## src/rtl/utf8_stream_decoder.sv

```systemverilog
`default_nettype none
// ============================================================================
//  Module   : utf8_stream_decoder
//  Brief    : Streaming UTF-8 to code-point decoder. Takes one byte per cycle
//             on a valid/ready input. Decoded scalars and error tokens go
//             into an output FIFO that a valid/ready consumer drains.
//  Revision : 1.0 - initial release
// ============================================================================
module utf8_stream_decoder #(
    parameter int FIFO_DEPTH = 4,
    parameter int STRICT     = 1,
    parameter int REPLACE    = 1
) (
    input  logic                          clk,
    input  logic                          rst,
    input  logic                          in_valid,
    output logic                          in_ready,
    input  logic [7:0]                    in_byte,
    output logic                          out_valid,
    input  logic                          out_ready,
    output logic [20:0]                   out_cp,
    output logic                          out_err,
    output logic [2:0]                    out_len,
    output logic [$clog2(FIFO_DEPTH):0]   fifo_count,
    output logic                          busy
);

    localparam int               AW      = $clog2(FIFO_DEPTH);
    localparam int               CW      = AW + 1;
    localparam logic [20:0]      C_REPL  = 21'h00FFFD;
    localparam logic [20:0]      C_MAXCP = 21'h10FFFF;
    localparam logic [CW-1:0]    C_DEPTH = CW'(FIFO_DEPTH);

    typedef enum logic [0:0] {
        ST_IDLE = 1'b0,
        ST_CONT = 1'b1
    } state_t;

    // Decoder state
    state_t        r_state;
    logic [1:0]    r_rem;
    logic [20:0]   r_acc;
    logic [2:0]    r_len;
    logic [2:0]    r_tot;
    logic [7:0]    r_pend;
    logic          r_pend_v;

    // FIFO storage: {err, len[2:0], cp[20:0]}
    logic [24:0]   r_mem [FIFO_DEPTH];
    logic [AW-1:0] r_wr_ptr;
    logic [AW-1:0] r_rd_ptr;
    logic [CW-1:0] r_count;

    // Next-state and push signals from the byte decoder
    state_t        w_nstate;
    logic [1:0]    w_nrem;
    logic [20:0]   w_nacc;
    logic [2:0]    w_nlen;
    logic [2:0]    w_ntot;
    logic          w_set_pend;
    logic          w_push;
    logic [20:0]   w_pcp;
    logic          w_perr;
    logic [2:0]    w_plen;
    logic [20:0]   w_shift;
    logic [20:0]   w_min;
    logic          w_bad;

    logic          w_full;
    logic          w_fire;
    logic [7:0]    w_byte;
    logic          w_pop;
    logic          w_push_en;
    logic [24:0]   w_head;

    assign w_full    = (r_count == C_DEPTH);
    assign in_ready  = !w_full && !r_pend_v;
    // A held byte replays ahead of new input and only waits for FIFO space
    assign w_fire    = r_pend_v ? !w_full : (in_valid && in_ready);
    assign w_byte    = r_pend_v ? r_pend : in_byte;
    assign out_valid = (r_count != '0);
    assign w_pop     = out_valid && out_ready;
    assign w_push_en = w_fire && w_push;
    assign busy      = (r_state != ST_IDLE) || r_pend_v;
    assign fifo_count = r_count;

    assign w_head  = r_mem[r_rd_ptr];
    assign out_cp  = w_head[20:0];
    assign out_len = w_head[23:21];
    assign out_err = w_head[24];

    // Accumulator after folding in a continuation byte, and its validity limits
    assign w_shift = {r_acc[14:0], w_byte[5:0]};
    always_comb begin
        case (r_tot)
            3'd2:    w_min = 21'h000080;
            3'd3:    w_min = 21'h000800;
            default: w_min = 21'h010000;
        endcase
    end
    assign w_bad = (STRICT != 0) &&
                   ((w_shift < w_min) || (w_shift[20:11] == 10'h01B) || (w_shift > C_MAXCP));

    // Byte decoder: next sequence state and the FIFO entry this byte produces
    always_comb begin
        w_nstate   = r_state;
        w_nrem     = r_rem;
        w_nacc     = r_acc;
        w_nlen     = r_len;
        w_ntot     = r_tot;
        w_set_pend = 1'b0;
        w_push     = 1'b0;
        w_pcp      = '0;
        w_perr     = 1'b0;
        w_plen     = '0;
        if (r_state == ST_IDLE) begin
            if (!w_byte[7]) begin
                w_push = 1'b1;
                w_pcp  = {13'b0, w_byte};
                w_plen = 3'd1;
            end else if (w_byte[7:5] == 3'b110) begin
                w_nacc   = {16'b0, w_byte[4:0]};
                w_nrem   = 2'd1;
                w_nlen   = 3'd1;
                w_ntot   = 3'd2;
                w_nstate = ST_CONT;
            end else if (w_byte[7:4] == 4'b1110) begin
                w_nacc   = {17'b0, w_byte[3:0]};
                w_nrem   = 2'd2;
                w_nlen   = 3'd1;
                w_ntot   = 3'd3;
                w_nstate = ST_CONT;
            end else if (w_byte[7:3] == 5'b11110) begin
                w_nacc   = {18'b0, w_byte[2:0]};
                w_nrem   = 2'd3;
                w_nlen   = 3'd1;
                w_ntot   = 3'd4;
                w_nstate = ST_CONT;
            end else begin
                // Stray continuation or F8-FF lead: nothing accumulated yet
                w_push = 1'b1;
                w_perr = 1'b1;
                w_pcp  = (REPLACE != 0) ? C_REPL : 21'h0;
                w_plen = 3'd1;
            end
        end else begin
            if (w_byte[7:6] == 2'b10) begin
                w_nacc = w_shift;
                w_nlen = r_len + 3'd1;
                w_nrem = r_rem - 2'd1;
                if (r_rem == 2'd1) begin
                    w_push   = 1'b1;
                    w_perr   = w_bad;
                    w_pcp    = (w_bad && (REPLACE != 0)) ? C_REPL : w_shift;
                    w_plen   = r_tot;
                    w_nstate = ST_IDLE;
                end
            end else begin
                // Truncated sequence: report it, then replay the interrupting byte
                w_push     = 1'b1;
                w_perr     = 1'b1;
                w_pcp      = (REPLACE != 0) ? C_REPL : r_acc;
                w_plen     = r_len;
                w_set_pend = 1'b1;
                w_nstate   = ST_IDLE;
            end
        end
    end

    // Sequence FSM and pending-byte register; frozen whenever no byte fires
    always_ff @(posedge clk) begin
        if (rst) begin
            r_state  <= ST_IDLE;
            r_rem    <= '0;
            r_acc    <= '0;
            r_len    <= '0;
            r_tot    <= '0;
            r_pend   <= '0;
            r_pend_v <= 1'b0;
        end else if (w_fire) begin
            r_state  <= w_nstate;
            r_rem    <= w_nrem;
            r_acc    <= w_nacc;
            r_len    <= w_nlen;
            r_tot    <= w_ntot;
            r_pend_v <= w_set_pend;
            if (w_set_pend) begin
                r_pend <= w_byte;
            end
        end
    end

    // Output FIFO: storage is cleared on reset so the head is never X
    always_ff @(posedge clk) begin
        if (rst) begin
            r_wr_ptr <= '0;
            r_rd_ptr <= '0;
            r_count  <= '0;
            for (int i = 0; i < FIFO_DEPTH; i++) begin
                r_mem[i] <= '0;
            end
        end else begin
            if (w_push_en) begin
                r_mem[r_wr_ptr] <= {w_perr, w_plen, w_pcp};
                r_wr_ptr        <= r_wr_ptr + AW'(1);
            end
            if (w_pop) begin
                r_rd_ptr <= r_rd_ptr + AW'(1);
            end
            case ({w_push_en, w_pop})
                2'b10:   r_count <= r_count + CW'(1);
                2'b01:   r_count <= r_count - CW'(1);
                default: r_count <= r_count;
            endcase
        end
    end

endmodule
`default_nettype wire
```

## config.mk

```make
export PLATFORM = ihp-sg13g2
export DESIGN_NAME = utf8_stream_decoder
export DESIGN_NICKNAME = d
export VERILOG_FILES = /design/src/rtl/utf8_stream_decoder.sv
export SDC_FILE = /design/constraint.sdc
export NUM_CORES = 1
export LEC_CHECK = 0
export BUFFER_PORTS_ARGS = -buffer_cell sg13g2_buf_2
export CAP_MARGIN = 10
export CELL_PAD_IN_SITES_DETAIL_PLACEMENT = 0
export CELL_PAD_IN_SITES_GLOBAL_PLACEMENT = 1
export CORE_ASPECT_RATIO = 0.9
export CORE_UTILIZATION = 30
export DETAILED_ROUTE_END_ITERATION = 8
export HOLD_SLACK_MARGIN = 0.05
export PLACE_DENSITY_LB_ADDON = 0.1
export SYNTH_ARGS = -nofsm -noshare
export SYNTH_HDL_FRONTEND = slang
export SYNTH_SLANG_ARGS = --single-unit
```

## constraint.sdc

```tcl
create_clock -name clk -period 4.1 [get_ports clk]
set_input_delay 0.41 -clock clk [delete_from_list [all_inputs] [get_ports clk]]
set_output_delay 0.41 -clock clk [all_outputs]
set_load 0.05 [all_outputs]
```

## ihp-sg13g2_excerpts/config.mk

```make
# Excerpt of ihp-sg13g2/config.mk
# A value set with ?= is a default, which the design's own settings replace.
export DONT_USE_CELLS += \
sg13g2_lgcp_1 \
sg13g2_sighold \
sg13g2_slgcp_1 \
sg13g2_dfrbp_2
export IO_PLACER_V ?= Metal2
export IO_PLACER_H ?= Metal3
export CORE_MARGIN ?= 17.5
export PLACE_DENSITY ?= 0.65
export MIN_ROUTING_LAYER    ?= Metal2
export MAX_ROUTING_LAYER    ?= Metal5
```

## ihp-sg13g2_excerpts/tech.lef

```lef
# Excerpt of ihp-sg13g2/lef/sg13g2_tech.lef
LAYER Metal2
  TYPE ROUTING ;
  DIRECTION VERTICAL ;
  PITCH 0.48 ;
  WIDTH 0.20 ;
END Metal2
LAYER Metal3
  TYPE ROUTING ;
  DIRECTION HORIZONTAL ;
  PITCH 0.42 ;
  WIDTH 0.20 ;
END Metal3
LAYER Metal4
  TYPE ROUTING ;
  DIRECTION VERTICAL ;
  PITCH 0.48 ;
  WIDTH 0.20 ;
END Metal4
LAYER Metal5
  TYPE ROUTING ;
  DIRECTION HORIZONTAL ;
  PITCH 0.42 ;
  WIDTH 0.20 ;
END Metal5
# Excerpt of ihp-sg13g2/lef/sg13g2_stdcell.lef
SITE CoreSite
  CLASS CORE ;
  SIZE 0.48 BY 3.78 ;
END CoreSite
```

## ihp-sg13g2_excerpts/setRC.tcl

```tcl
# Excerpt of ihp-sg13g2/setRC.tcl
# Resistance in kohm and capacitance in pF, per um of wire. Final timing uses extracted values instead.
set_layer_rc -layer Metal2 -resistance 2.53519E-03 -capacitance 1.69121E-04
set_layer_rc -layer Metal3 -resistance 1.54329E-03 -capacitance 1.82832E-04
set_layer_rc -layer Metal4 -resistance 6.31424E-04 -capacitance 1.66454E-04
set_layer_rc -layer Metal5 -resistance 6.84051E-04 -capacitance 8.57431E-05
set_wire_rc -signal -resistance 2.07259E-03 -capacitance 1.73072E-04
set_wire_rc -clock -resistance 2.48603E-03 -capacitance 1.44812E-04
```

## ihp-sg13g2_excerpts/cells.lib

```liberty
/* Parts of the Liberty data used for synthesis and timing (excerpt, values as in the source).
   Cells: for some kinds of gate, the type with the most instances after synthesis of run 1. It also
   covers part of the worst setup path after synthesis of run 1. Some of that path's arcs have their
   delay table, with only the index points near the path's slews and loads. Where several tables fit
   an arc's edges, the slowest sets its delay; tables that set no delay on this path are left out.
   Everything else is left out. */
/* ihp-sg13g2/lib/sg13g2_stdcell_typ_1p20V_25C.lib */
library (sg13g2_stdcell_typ_1p20V_25C) {
  delay_model : table_lookup;
  capacitive_load_unit (1,pf);
  leakage_power_unit : "1pW";
  time_unit : "1ns";
  voltage_unit : "1V";
  input_threshold_pct_fall : 50;
  input_threshold_pct_rise : 50;
  nom_temperature : 25;
  nom_voltage : 1.2;
  output_threshold_pct_fall : 50;
  output_threshold_pct_rise : 50;
  slew_lower_threshold_pct_fall : 20;
  slew_lower_threshold_pct_rise : 20;
  slew_upper_threshold_pct_fall : 80;
  slew_upper_threshold_pct_rise : 80;
  operating_conditions (sg13g2_stdcell_typ_1p20V_25C) {
    process : 1;
    temperature : 25;
    voltage : 1.2;
  }
  lu_table_template (TIMING_DELAY_7x7ds1) {
    variable_1 : input_net_transition;
    variable_2 : total_output_net_capacitance;
  }
  cell (sg13g2_buf_1) {
    area : 7.2576;
    cell_leakage_power : 110.317;
    pin (X) {
      direction : "output";
      function : "A";
      max_capacitance : 0.3;
      timing () {
        related_pin : "A";
        timing_sense : positive_unate;
        timing_type : combinational;
        cell_rise (TIMING_DELAY_7x7ds1) {
          index_1 ("0.0186, 0.0966, 0.174, 0.3294");
          index_2 ("0.0234, 0.039, 0.0648, 0.108, 0.18");
          values ( \
            "0.115315, 0.158891, 0.230819, 0.350969, 0.551218", \
            "0.149228, 0.192875, 0.26469, 0.385024, 0.585176", \
            "0.170779, 0.214343, 0.286279, 0.406452, 0.606907", \
            "0.202704, 0.246186, 0.317797, 0.437829, 0.63809" \
          );
        }
      }
    }
    pin (A) {
      direction : "input";
      capacitance : 0.00226339;
    }
  }
  cell (sg13g2_dfrbpq_1) {
    area : 48.9888;
    cell_leakage_power : 510.516;
    pin (Q) {
      direction : "output";
      function : "IQ";
      max_capacitance : 0.3;
      timing () {
        related_pin : "CLK";
        timing_sense : non_unate;
        timing_type : rising_edge;
        cell_rise (TIMING_DELAY_7x7ds1) {
          index_1 ("0.0186, 0.0966, 0.174");
          index_2 ("0.001, 0.0234");
          values ( \
            "0.156312, 0.221556", \
            "0.193883, 0.259702", \
            "0.219552, 0.28525" \
          );
        }
      }
    }
    pin (CLK) {
      direction : "input";
      capacitance : 0.00276968;
    }
    pin (D) {
      direction : "input";
      capacitance : 0.00141962;
    }
    pin (RESET_B) {
      direction : "input";
      capacitance : 0.00508666;
    }
    ff (IQ,IQN) {
      clear : "RESET_B'";
      clocked_on : "CLK";
      next_state : "D";
    }
  }
  cell (sg13g2_mux4_1) {
    area : 38.1024;
    pin (X) {
      direction : "output";
      function : "(A0*(!S0*!S1))+(A1*(S0*!S1))+(A2*(!S0*S1))+(A3*(S0*S1))";
      max_capacitance : 0.3;
      timing () {
        related_pin : "S0";
        timing_sense : negative_unate;
        timing_type : combinational;
        when : "(A2 * !A3 * S1)";
        cell_fall (TIMING_DELAY_7x7ds1) {
          index_1 ("0.3294, 0.6408");
          index_2 ("0.039, 0.0648, 0.108");
          values ( \
            "0.417106, 0.477745, 0.574825", \
            "0.472763, 0.533236, 0.630368" \
          );
        }
      }
    }
    pin (A0) {
      direction : "input";
      capacitance : 0.0027824;
    }
    pin (A1) {
      direction : "input";
      capacitance : 0.00275974;
    }
    pin (A2) {
      direction : "input";
      capacitance : 0.00278105;
    }
    pin (A3) {
      direction : "input";
      capacitance : 0.00284281;
    }
    pin (S0) {
      direction : "input";
      capacitance : 0.00824878;
    }
    pin (S1) {
      direction : "input";
      capacitance : 0.00501805;
    }
  }
  cell (sg13g2_nand3_1) {
    area : 9.072;
    cell_leakage_power : 87.1848;
    pin (Y) {
      direction : "output";
      function : "!(A*B*C)";
      max_capacitance : 0.3;
    }
    pin (A) {
      direction : "input";
      capacitance : 0.00287977;
    }
    pin (B) {
      direction : "input";
      capacitance : 0.00300949;
    }
    pin (C) {
      direction : "input";
      capacitance : 0.00297917;
    }
  }
  cell (sg13g2_nor2_1) {
    area : 7.2576;
    cell_leakage_power : 82.9235;
    pin (Y) {
      direction : "output";
      function : "!(A+B)";
      max_capacitance : 0.3;
    }
    pin (A) {
      direction : "input";
      capacitance : 0.00304068;
    }
    pin (B) {
      direction : "input";
      capacitance : 0.00291906;
    }
  }
  cell (sg13g2_o21ai_1) {
    area : 9.072;
    cell_leakage_power : 126.64;
    pin (Y) {
      direction : "output";
      function : "!((A1+A2)*B1)";
      max_capacitance : 0.3;
    }
    pin (A1) {
      direction : "input";
      capacitance : 0.00337155;
    }
    pin (A2) {
      direction : "input";
      capacitance : 0.0033406;
    }
    pin (B1) {
      direction : "input";
      capacitance : 0.00320963;
    }
  }
}
```

The excerpt's cells in the synthesized netlist of run 1
Cells by type
  dfrbpq_1: count 142, total area 6956.4 sq um
  o21ai_1: count 121, total area 1097.7 sq um
  nand3_1: count 88, total area 798.3 sq um
  nor2_1: count 56, total area 406.4 sq um
  buf_1: count 31, total area 225.0 sq um
  mux4_1: count 25, total area 952.6 sq um
  other types (29): count 256, total area 2859.3 sq um
  all cells: count 719, total area 13295.8 sq um

Worst setup path after synthesis of run 1, arc by arc
Ideal clock, no wire load.
Start of the path
  path kind: reg-to-output
  clock arrival at the launching flip-flop: 0.0000 ns
Arc by arc
  dfrbpq_1: pins CLK to Q, transitions rise to rise, input transition 0.0000 ns, fanout 1, load 0.0023 pF, cell delay 0.1511 ns
  buf_1: pins A to X, transitions rise to rise, input transition 0.0221 ns, fanout 7, load 0.0537 pF, cell delay 0.2015 ns
  buf_1: pins A to X, transitions rise to rise, input transition 0.2261 ns, fanout 10, load 0.0983 pF, cell delay 0.3900 ns
  mux4_1: pins S0 to X, transitions rise to fall, input transition 0.4063 ns, fanout 1, load 0.0500 pF, cell delay 0.4567 ns
End of the path
  data arrival time: 1.1993 ns
  data required time: 3.6900 ns
  setup slack: 2.4907 ns

==> results of run 1 <==
## cell usage in the layout, fill, tap and decap left out, drive strengths merged
cell type    n
and2        11
tiehi      142
nand2b      12
xor2         3
nor2b       10
a22oi        4
and3         2
and4         3
nor2        67
nor3        36
o21ai      121
xnor2        6
a221oi       8
or2          7
a21o         6
inv         27
nand3       88
nand4        4
nand3b       4
or3          4
buf        154
dfrbpq     142
nor4         4
nand2       42
mux4        25
a21oi       18
mux2         7
## cells in the mapped netlist
library cell	number	area share [%]
sg13g2_dfrbpq_1	142	52
sg13g2_o21ai_1	121	8.3
sg13g2_nand3_1	88	6.0
sg13g2_nor2_1	56	3.1
sg13g2_nand2_1	40	2.2
sg13g2_buf_1	31	1.7
sg13g2_mux4_1	25	7.2
sg13g2_nor3_1	22	1.5
sg13g2_a21oi_1	16	1.1
sg13g2_buf_2	14	0.96
sg13g2_nor3_2	14	1.7
sg13g2_buf_4	13	1.4
sg13g2_buf_8	13	2.3
sg13g2_inv_1	13	0.53
sg13g2_nand2b_1	12	0.82
sg13g2_and2_1	11	0.75
sg13g2_nor2_2	11	0.90
sg13g2_nor2b_1	10	0.68
sg13g2_a221oi_1	8	0.87
sg13g2_mux2_1	7	0.96
sg13g2_or2_1	7	0.48
sg13g2_a21o_1	6	0.57
sg13g2_xnor2_1	6	0.66
sg13g2_a22oi_1	4	0.33
sg13g2_nand3b_1	4	0.38
sg13g2_nand4_1	4	0.33
sg13g2_or3_1	4	0.38
sg13g2_and4_1	3	0.33
sg13g2_nor4_1	3	0.25
sg13g2_xor2_1	3	0.33
sg13g2_a21oi_2	2	0.22
sg13g2_and3_1	2	0.19
sg13g2_nand2_2	2	0.16
sg13g2_nor4_2	1	0.16
sg13g2_tiehi	1	0.055
## per-stage QoR
stage | area, um2 | power, mW | hold WS (ns) | utilization, %
after global routing | 15900 | 4.21 | 0.190 | 36.5
after CTS | 15900 | 4.10 | 0.225 | 36.5
after global placement | 14300 | 2.40 | 0.275 | 32.9
final | 15900 | 4.07 | 0.232 | 36.5
after floorplan | 14300 | 2.32 | 0.262 | -
after detailed placement | 14300 | 2.41 | 0.279 | 32.9
## cell families (layout without fill, tap and decap cells)
group           after synthesis  count (layout)  share of synthesized area [%]
simple gates                294             294                           20.3
mux                          32              32                           8.12
buf+inv                      84             181                           6.91
flops                       142             142                           52.3
other cells                   1             142                         0.0546
xor+xnor                      9               9                          0.983
compound gates              157             157                           11.3
## cell type report
class | instances | share of cell area [%]
timing repair buffer | 105 | 5.28
sequential | 142 | 43.8
clock buffer | 49 | 9.47
multi-input combinational | 492 | 34.1
tie | 142 | 6.49
inverter | 13 | 0.445
clock inverter | 14 | 0.480
## where the power goes
part,internal (mW),switching (mW)
clock network,1.17,0.517
registers,1.96,0.0355
logic,0.167,0.226
## sequential cells by signal (all words and copies together), names as in the netlist, named ones only
| signal | count |
|---|---|
| r_acc | 15 |
| r_mem | 100 |
| r_state | 1 |
| fifo_count | 3 |
| r_rd_ptr | 2 |
| r_rem | 2 |
| r_pend_v | 1 |
| r_len | 3 |
| r_tot | 3 |
| r_pend | 8 |
| r_wr_ptr | 2 |
## worst max-delay path by stage
stage          slack, ns             startpoint                     end
2_1_floorplan       2.49               register              out_cp[10]
3_3_place_gp        1.55             in_byte[7]  r_mem[3][13]$_DFFE_PP_
3_5_place_dp        1.52             in_byte[7]  r_mem[3][11]$_DFFE_PP_
4_1_cts             1.59               register              out_len[2]
5_1_grt             1.40  r_pend_v$_SDFFE_PP0P_  r_mem[3][12]$_DFFE_PP_
6_report            1.68               register              out_len[2]
## metal layers
layer	GRT usage (%)	up-vias	part of all wire [%]
Metal5	0	-	0
Metal1	-	3006	-
Metal3	11.1	68	47
Metal4	0.144	0	1.3
Metal2	14.9	2595	51
## critical path, stage by stage, from the launching register on
cell,delay (ns)
sg13g2_dfrbpq_1,0.33
sg13g2_buf_1,0.35
sg13g2_buf_1,0.44
sg13g2_mux4_1,0.35
sg13g2_buf_2,0.15
==> qor.yml, run 1 <==
status: "finished with violations"
violations: "fanout limit"
cts_post_setup_buffers_inserted: 0
cts_buffer_depth: 3
metal4_wirelength_um: 359
std_cell_rows: 52
critical_path_endpoint_category: "output port"
hold_depth: 2
root_buffer: "sg13g2_buf_8"
io_buffers: 42
fill_cells: 2785
fin_crit_sh_pct: 59.0
drt-initial-drc-count: 231
setup_violations: 0
syn_inst: 719
synth_cell_type_count: 35
starting_utilization_of_the_core_area_pct: 30.6
critical_path_arrival_ns: 2.01
ff_latch_area_um2: 6960
p_leak_nw: 1800
hold_fix_buffers_cts: 0
worstReg2RegEnd: "r_mem[3][11]$_DFFE_PP_"
syn_to_final_growth_pct: 19.5
reg2reg_setup_slack_ns: 1.68
critical_path_class: "reg -> out"
drt_wl_total_um: 28600
grt_first_pass_wirelength_um: 44400
globalplace.congestion: 0.466
overall_track_demand_over_capacity_in_global_routing_pct: 6.46
fin_ws_ns: 1.68
detailroute.via_count: 5669
wirelength_metal2_um: 14600
number_of_detailed_route_iterations_in_the_first_pass: 4
synth.cell_area_um2: 13300
setup_tns_ns: 0
total_number_of_h_tree_levels: 5
final_hold_vios: 0
die_h_um: 235
timing.max_slew.rel_slack_pct: 73.8
io_pins: 43
fmax_mhz: 413
min-delay-start: "rst"
r2r-start: "r_pend_v$_SDFFE_PP0P_"
clock_sinks: 142
required_ns: 3.69
drv.max_cap_violation_count: 0
synth.avg_cell_area_um2: 18.5
antenna_left: 0
max-vdd-ir-drop_uv: 4250
cts.clk_slew.worst_paths_ns: 0.03
place_worst_setup_slack_ns: 1.52
avgViaCountPerCell: 5.92
first_global_vias: 6275
largest_net_degree_at_the_start_of_global_routing: 17
tightest_pin_transition_ns: 0.658
overflow: 0
dpl_hpwl_um: 22100
startpoint_type: "register"
clock_tree_from_tritoncts: "built"
ys_ff_latch: 142
placed_cells: 894
clk-insertion-delay-late_ns: 0.38
hp-class: "in -> reg"
nets: 957
chipWidth_um: 257
tapcell.inserted: 0
antenna_found_initial: 0
metal3_length_um: 13500
setup_repair_after_global_routing_missed_its_margin: "false"
die_area_um2: 60300
number_of_inserted_diodes: 0
fin_cells: 957
critical_path.max_fanout: 8
drt_drc_violations_left: 0
post_route_cells_drive_above_1_share_pct: 12.6
total_count_of_max_transition_violations_in_the_final_report: 0
yosysWarnings: 1
avgRoutedWirePerCell_um: 29.8
seq_area_frac_synth_pct: 52.3
worstRegToRegCells: 9
cts-buffers-inserted: 49
core-area_um2: 43500
postCtsResizedCells: 0
multiInputGateArea_um2: 5410
crit_path_time_final_ns: 2.42
pwr_density_cell_nw_per_um2: 256
finalClockSkew_ns: 0.0175
fanout_violations: 1
Power figures use the tool's default switching activity.
==> inputs of run 2 (changes only) <==
==> constraint.sdc (replaced) <==
create_clock -name clk -period 2.4 [get_ports clk]
set_input_delay 0.24 -clock clk [delete_from_list [all_inputs] [get_ports clk]]
set_output_delay 0.24 -clock clk [all_outputs]
set_load 0.05 [all_outputs]
==> qor.yml, run 2 (synthesized netlist as in run 1, its figures left out) <==
regMostFlops: "r_mem"
antenna_found_initial: 0  # unchanged
setup_tns_ns: 0  # unchanged
dpl_hpwl_um: 21800  # -1.4%
critical_path_class: "reg -> reg"
chipWidth_um: 257  # unchanged
hp-class: "in -> reg"
setup_violations: 0  # unchanged
post_route_cells_drive_above_1_share_pct: 13.1  # +0.48 points
drt_drc_violations_left: 0  # unchanged
finalClockSkew_ns: 0.0307  # +0.0133 ns
fin_crit_sh_pct: 83.4
avgRoutedWirePerCell_um: 29.2  # -2.3%
drt_wl_total_um: 28200  # -1.1%
overall_track_demand_over_capacity_in_global_routing_pct: 6.39  # -0.076 points
drv.max_cap_violation_count: 0  # unchanged
max-vdd-ir-drop_uv: 6560  # +54%
hold_fix_buffers_cts: 0  # unchanged
globalplace.congestion: 0.467  # +0.34%
multiInputGateArea_um2: 5410  # unchanged
total_number_of_h_tree_levels: 5  # unchanged
drt-initial-drc-count: 264  # +14%
timing.max_slew.rel_slack_pct: 82.5  # +8.7 points
starting_utilization_of_the_core_area_pct: 30.6  # unchanged
antenna_left: 0  # unchanged
fill_cells: 2783  # -0.072%
tightest_pin_transition_ns: 0.439  # -0.219 ns
p_leak_nw: 1800  # about the same
largest_net_degree_at_the_start_of_global_routing: 17  # unchanged
final.hold.worst_slack_ns: 0.102  # -0.131 ns
critical_path_endpoint_category: "register"
required_ns: 2.65  # -1.04 ns
die_area_um2: 60300  # unchanged
critical_path_arrival_ns: 2.25  # +0.24 ns
fmax_mhz: 499
cts.clk_slew.worst_paths_ns: 0.03  # about the same
status: "finished with violations"
nets: 968  # +1.1%
clk-insertion-delay-late_ns: 0.39  # about the same
clock_tree_from_tritoncts: "built"
final_hold_vios: 0  # unchanged
cts_buffer_depth: 3  # unchanged
overflow: 0  # unchanged
cts_post_setup_buffers_inserted: 0  # unchanged
clock_sinks: 142  # unchanged
number_of_flip_flops_in_the_largest_register: 100  # unchanged
root_buffer: "sg13g2_buf_8"
number_of_inserted_diodes: 0  # unchanged
violations: "fanout limit"
cts-buffers-inserted: 49  # unchanged
core-area_um2: 43500  # unchanged
avgViaCountPerCell: 5.85  # -1.3%
grt_first_pass_wirelength_um: 44000  # -0.75%
reg.largest.list: "r_mem x100, r_acc x15, r_pend x8"
startpoint_type: "register"
pwr_density_cell_nw_per_um2: 436  # +70%
number_of_detailed_route_iterations_in_the_first_pass: 4  # unchanged
critical_path.max_fanout: 8  # unchanged
first_global_vias: 6279  # +0.064%
most_frequent_cells_in_the_layout: "142 x sg13g2_dfrbpq_1, 142 x sg13g2_tiehi, 121 x sg13g2_o21ai_1, 88 x sg13g2_nand3_1, 68 x sg13g2_buf_1"
io_pins: 43  # unchanged
die_h_um: 235  # unchanged
total_count_of_max_transition_violations_in_the_final_report: 0  # unchanged
setup_repair_after_global_routing_missed_its_margin: "false"
postCtsResizedCells: 0  # unchanged
tapcell.inserted: 0  # unchanged
crit_path_time_final_ns: 2.00
fanout_violations: 1  # unchanged
std_cell_rows: 52  # unchanged
io_buffers: 42  # unchanged
syn_to_final_growth_pct: 20.2
power_consumption_mw: 6.97  # +71%
detailroute.via_count: 5662  # -0.12%
ff_latch_area_um2: 6960  # unchanged
[run 2: cell types whose count changed in the layout (fill, tap and decap cells not counted)]
cell,previous run,this run
sg13g2_buf_2,42,48
sg13g2_buf_1,63,68
[run 2: final cells by class]
class,count,area share (%)
multi-input cells,492,33.9
repair buffers,116,5.81
tie cells,142,6.45
flip-flops and latches,142,43.5
clock buffers,49,9.41
clock inverters,14,0.477
inverters,13,0.443
[run 2: report_power, final]
part / switching [mW] / internal (mW)
Clock: 0.891 / 1.99
Sequential: 0.0640 / 3.34
Combinational: 0.382 / 0.288
[run 2: per-stage QoR]
step                util (%)  instances  area, um2  worst slack (ns)
finish                  36.7        968      16000             0.398
global route            36.7        968      16000             0.220
floorplan                  -        860      14300             0.961
detailed placement      33.1        905      14400             0.359
global placement        33.1        905      14400             0.371
CTS                     36.7        968      16000             0.359
[run 2: critical path: stages (launching register included)]
cell,delay (ns)
sg13g2_dfrbpq_1,0.20
sg13g2_buf_2,0.12
sg13g2_buf_1,0.16
sg13g2_nor2b_1,0.17
sg13g2_nor2_1,0.11
sg13g2_nor3_1,0.35
sg13g2_or2_1,0.26
sg13g2_nand2b_1,0.25
sg13g2_buf_1,0.17
sg13g2_o21ai_1,0.10
[run 2: final timing paths]
path	slack, ns	end	from	cells past startpoint
hold / removal	0.10	r_acc[1]$_SDFFE_PP0P_	rst	2
setup / recovery	0.40	r_mem[2][14]$_SDFFCE_PN0P_	r_pend_v$_SDFFE_PP0P_	9
hold reg to reg	0.28	r_mem[3][15]$_DFFE_PP_	r_mem[3][15]$_DFFE_PP_	2
setup reg to reg	0.40	r_mem[2][14]$_SDFFCE_PN0P_	r_pend_v$_SDFFE_PP0P_	9
[run 2: per-layer routing]
metal | up-vias | track usage [%] | part of all wire, % | routed length (um)
Metal1 | 3024 | - | - | -
Metal4 | 0 | 0 | 0.45 | 126
Metal5 | - | 0 | 0 | 0
Metal2 | 2604 | 14.6 | 51 | 14500
Metal3 | 34 | 11.2 | 48 | 13600
